**src/rtl/video_palframe_banked.sv**
```systemverilog
// video_palframe_banked: pixel/border mixer with multi-bank palette RAM, blanking and blank-time readback
//
// Ports:
//   clk, rst_n              video clock, asynchronous active-low reset
//   hpix, vpix              pixel area flags (pixel area = hpix & vpix)
//   hblank, vblank          blanking flags
//   pixels, border          pixel / border colour index
//   zx_palwr, zx_paldata    legacy write at {active_bank, mixed index}
//   pal_wr, pal_waddr,
//   pal_wdata               host write port, wins over the legacy write
//   bank_sel                requested bank, taken on a vblank rise
//   rd_req, rd_addr         readback request (level) and address
//   rd_data, rd_ack         readback data and one-cycle acknowledge
//   active_bank             bank currently displayed
//   color                   final colour, two cycles after the inputs
module video_palframe_banked #(
    parameter int IDX_W  = 4,
    parameter int COL_W  = 6,
    parameter int BANK_W = 1
) (
    input  logic                    clk,
    input  logic                    rst_n,
    input  logic                    hpix,
    input  logic                    vpix,
    input  logic                    hblank,
    input  logic                    vblank,
    input  logic [IDX_W-1:0]        pixels,
    input  logic [IDX_W-1:0]        border,
    input  logic                    zx_palwr,
    input  logic [COL_W-1:0]        zx_paldata,
    input  logic                    pal_wr,
    input  logic [BANK_W+IDX_W-1:0] pal_waddr,
    input  logic [COL_W-1:0]        pal_wdata,
    input  logic [BANK_W-1:0]       bank_sel,
    input  logic                    rd_req,
    input  logic [BANK_W+IDX_W-1:0] rd_addr,
    output logic [COL_W-1:0]        rd_data,
    output logic                    rd_ack,
    output logic [BANK_W-1:0]       active_bank,
    output logic [COL_W-1:0]        color
);
    localparam int AW = BANK_W + IDX_W;
    localparam logic [1:0] IDLE = 2'd0;
    localparam logic [1:0] WAIT = 2'd1;
    localparam logic [1:0] READ = 2'd2;
    localparam logic [1:0] ACK  = 2'd3;

    logic [COL_W-1:0] mem [2**AW];
    logic [IDX_W-1:0] idx;
    logic [IDX_W-1:0] idx_r;
    logic             blank_r;
    logic             vb_q;
    logic             req_q;
    logic [1:0]       state;
    logic [1:0]       state_nx;
    logic             rd_st;
    logic [AW-1:0]    raddr;
    logic [COL_W-1:0] rdat;

    assign idx   = (hpix & vpix) ? pixels : border;
    assign rd_st = state == READ;
    // the READ slot steals the single read port from the display
    assign raddr = rd_st ? rd_addr : {active_bank, idx_r};
    assign rdat  = mem[raddr];

    // a request is only taken on its rising level, so a held rd_req after ACK is ignored
    always_comb begin
        state_nx = (state == IDLE) ? ((rd_req & ~req_q) ? WAIT : IDLE) :
                   (state == WAIT) ? (blank_r ? READ : WAIT) :
                   (state == READ) ? ACK : IDLE;
    end

    // palette storage: unreset; reads in the same edge see the old entry
    always_ff @(posedge clk) begin
        if (pal_wr)
            mem[pal_waddr] <= pal_wdata;
        else if (zx_palwr)
            mem[{active_bank, idx}] <= zx_paldata;
    end

    always_ff @(posedge clk or negedge rst_n) begin
        if (!rst_n) begin
            idx_r       <= '0;
            blank_r     <= 1'b1; // keep undefined palette data off the output after reset
            vb_q        <= 1'b0;
            req_q       <= 1'b0;
            state       <= IDLE;
            active_bank <= '0;
            color       <= '0;
            rd_data     <= '0;
            rd_ack      <= 1'b0;
        end else begin
            idx_r   <= idx;
            blank_r <= hblank | vblank;
            vb_q    <= vblank;
            req_q   <= rd_req;
            state   <= state_nx;
            if (vblank & ~vb_q)
                active_bank <= bank_sel;
            rd_ack  <= rd_st;
            color   <= (blank_r | rd_st) ? '0 : rdat;
            if (rd_st)
                rd_data <= rdat;
        end
    end
endmodule

```
**config.mk**
```make
export PLATFORM = ihp-sg13g2
export DESIGN_NAME = video_palframe_banked
export DESIGN_NICKNAME = d
export VERILOG_FILES = /design/src/rtl/video_palframe_banked.sv
export SDC_FILE = /design/constraint.sdc
export NUM_CORES = 1
export LEC_CHECK = 0
export BUFFER_PORTS_ARGS = -buffer_cell sg13g2_buf_2
export CAP_MARGIN = 10
export CORE_MARGIN = 20
export CORE_UTILIZATION = 40
export DETAILED_ROUTE_END_ITERATION = 8
export HOLD_SLACK_MARGIN = 0.12
export SYNTH_ARGS = -nofsm -noshare
export SYNTH_HDL_FRONTEND = slang
export SYNTH_SLANG_ARGS = --single-unit
```
**constraint.sdc**
```tcl
create_clock -name clk -period 1.4 [get_ports clk]
set_input_delay 0.21 -clock clk [delete_from_list [all_inputs] [get_ports clk]]
set_output_delay 0.21 -clock clk [all_outputs]
set_load 0.02 [all_outputs]
```
==> flow_summary.json <==
{
  "powerDensity_mw_per_mm2": 809.1,
  "fin_ws_ns": -0.2067,
  "rsz0062_at_grt": "yes",
  "wl_metal2_mm": 24.41,
  "ys_ff_latch": 215,
  "cts_tree": "built",
  "htreeDepth": 2,
  "reg2reg_depth": 10,
  "worst_pin_slew_ns": 0.2858,
  "wl_metal3_mm": 23.24,
  "clockRootBuffer": "buf_8",
  "clock-sinks": 215,
  "cp-end-kind": "register",
  "maxCapViolCount": 0,
  "vias": 10250,
  "slew_headroom_pct": 88.60,
  "rows": 62,
  "viasPerCell": 5.978,
  "synth_top_area_share_pct": 45.41,
  "metal4WireLength_mm": 1.308,
  "cp_num_cells": 10,
  "synthToLayoutAreaGrowth_pct": 23.19,
  "syn_inst": 1291,
  "max_freq_mhz": 622.4,
  "leakage_uw": 1.955,
  "max_stage_delay_ns": 0.24,
  "violations": "negative setup slack",
  "path_delay_family": "simple AND/OR/NAND/NOR gates",
  "cts_max_path_buffers": 3,
  "core-area_sq_mm": 0.05636,
  "globalRouteOverflowTotal": 0,
  "placed_cells": 1666,
  "power.total_uw": 23120,
  "required_ns": 1.58,
  "path_max_fanout": 7,
  "synthesis.area_sq_mm": 0.02319,
  "status": "finished with violations",
  "grt_max_degree": 9,
  "grt_pass1_vias": 10760,
  "grt_pass1_wl_mm": 75.54,
  "taps": 0,
  "clkLatencyLatePin_ns": 0.32,
  "ios": 54,
  "ys.flop_type": "dfrbpq_1",
  "min_path_cells": 2,
  "firstDrtPassIters": 4,
  "finalCritPeriodShare_pct": 114.8,
  "drc": 0,
  "critPathKind": "reg -> reg",
  "io_buffers": 53,
  "place.gp.congestion": 0.5431,
  "setup_viol": 12,
  "hold_class": "in -> reg",
  "worst_ep_arrival_time_ns": 1.79,
  "netlist-cell-type-count": 33,
  "dieWidth_microns": 280.8,
  "maxSlewViolCount": 0,
  "synth.most_common_cell": "mux2_1",
  "stdcell_count": 1715,
  "antenna_found_initial": 0,
  "nets": 1755,
  "ys_seq_area_share_pct": 45.41,
  "peakVddDrop_mv": 45.38,
  "numCtsBuffers": 32,
  "drv_fanout": 0,
  "fin_skew_ns": 0.01000,
  "hpwlAfterDp_mm": 38.31,
  "dieHeight_microns": 280.8,
  "crit_path_cell_trace": "nand2b_2 > buf_8 > mux2_2 > buf_4 > nand4_1 > nand4_1 > buf_4 > a22oi_1 > nand2_2 > o21ai_1",
  "diodes": 0,
  "drive_above_1_share_pct": 18.37,
  "first_iter_violations": 446,
  "fin_crit_ns": 1.607,
  "yosysTopAreaCell": "dfrbpq_1",
  "synth_common_cells": "mux2_1 (257), dfrbpq_1 (215), nand2_1 (154)",
  "start_util_pct": 41.15,
  "synthTopCellsByArea": "dfrbpq_1 (45%), mux2_1 (20%), nand2_1 (4.8%), nand2b_1 (4.4%), a21oi_1 (4.1%)",
  "detail-route-antenna-nets": 0,
  "path_clk_slew_ns": 0.03,
  "dieArea_sq_mm": 0.07885,
  "wire_per_inst_microns": 28.57,
  "track_usage_pct": 8.060,
  "ys_warn_count": 1,
  "wl_mm": 48.99,
  "syn_area_per_cell_sq_um": 17.97,
  "cpMaxStageDelayCell": "nand4_1",
  "hold_viol_final": 0,
  "path_buf_inv": 3,
  "cp-start-kind": "register"
}
## per-stage QoR
stage | area [sq um] | util (%) | TNS (ns) | setup WS, ns | hold slack [ns]
floorplan | 24580 | - | 0 | 0.09257 | 0.2422
detailed placement | 26850 | 47.64 | -3.849 | -0.2767 | 0.2757
finish | 28570 | 50.70 | -1.942 | -0.2067 | 0.1443
global route | 28570 | 50.70 | -3.074 | -0.3149 | 0.1263
CTS | 28450 | 50.48 | -1.659 | -0.1842 | 0.1216
global placement | 26840 | 47.63 | -2.765 | -0.2330 | 0.2725
## cell type report
type                            instances  area (sq um)
Clock inverter                          1         5.443
Clock buffer                           33          1388
Timing Repair Buffer                  315          3988
Multi-Input combinational cell        953         11230
Sequential cell                       215         10530
Tie cell                              192          1393
Fill cell                            3062         27790
Inverter                                6         34.47
## worst paths after layout
path | slack (ns) | startpoint | endpoint
max in group asynchronous | 0.66 | rst_n | color[2]
hold reg to reg | 0.28 | rd_data[2] | rd_data[2]
setup / recovery | -0.21 | state[0] | rd_data[2]
hold / removal | 0.14 | border[0] | idx_r[0]
setup reg to reg | -0.21 | state[0] | rd_data[2]
min in group asynchronous | 0.47 | rst_n | vb_q
## metal layers
| layer | vias to the layer above | global-route usage [%] | share of wire, % |
|---|---|---|---|
| Metal5 | - | 0 | 0.057 |
| Metal4 | 8 | 0.1410 | 2.7 |
| Metal3 | 236 | 13.84 | 47 |
| Metal2 | 4655 | 18.75 | 50 |
| Metal1 | 5353 | - | - |
## registers in the layout, summed over array words and instances (netlist names), 2 cells and up
register and count:
color 6, idx_r 4, mem 192, rd_data 6, state 2
## worst register-to-register path: stages, from the launching register on
cell,delay [ns]
dfrbpq_1,0.17
nand2b_2,0.19
buf_8,0.13
mux2_2,0.17
buf_4,0.11
nand4_1,0.05
nand4_1,0.24
buf_4,0.15
a22oi_1,0.10
nand2_2,0.08
o21ai_1,0.08
## layout by cell type, fill, tap and decap left out, drive strengths merged
master,count
nor2b,8
dfrbpq,215
and2,3
nand2,193
dlygate4sd3,7
and3,1
inv,7
nor3,61
tiehi,192
or2,7
nand3b,42
nand3,44
nand2b,115
o21ai,19
a21o,1
buf,341
or4,13
mux2,261
a21oi,110
a22oi,12
nor2,17
nand4,46
## power by group
part,switching [uW],internal [uW]
Clock,1810,3150
Sequential,985,11000
Combinational,2910,3310
## logic make-up after synthesis
family / synth area share, %
multiplexers: 20.45
AND/OR/NAND/NOR: 22.04
AO/OA/AOI/OAI: 5.779
other: 0.03129
buffers and inverters: 6.290
flip-flops: 45.41
## what timing repair did
| item | in CTS | in global routing |
|---|---|---|
| hold endpoints to repair | 7 | 1 |
| setup endpoints to repair | 12 | 12 |
| gates resized for setup | 22 | 12 |
| pin swaps | 9 | 14 |
| hold buffers | 5 | 2 |
| setup buffers | 4 | 4 |
No activity file was read; power rests on OpenSTA's default activity.
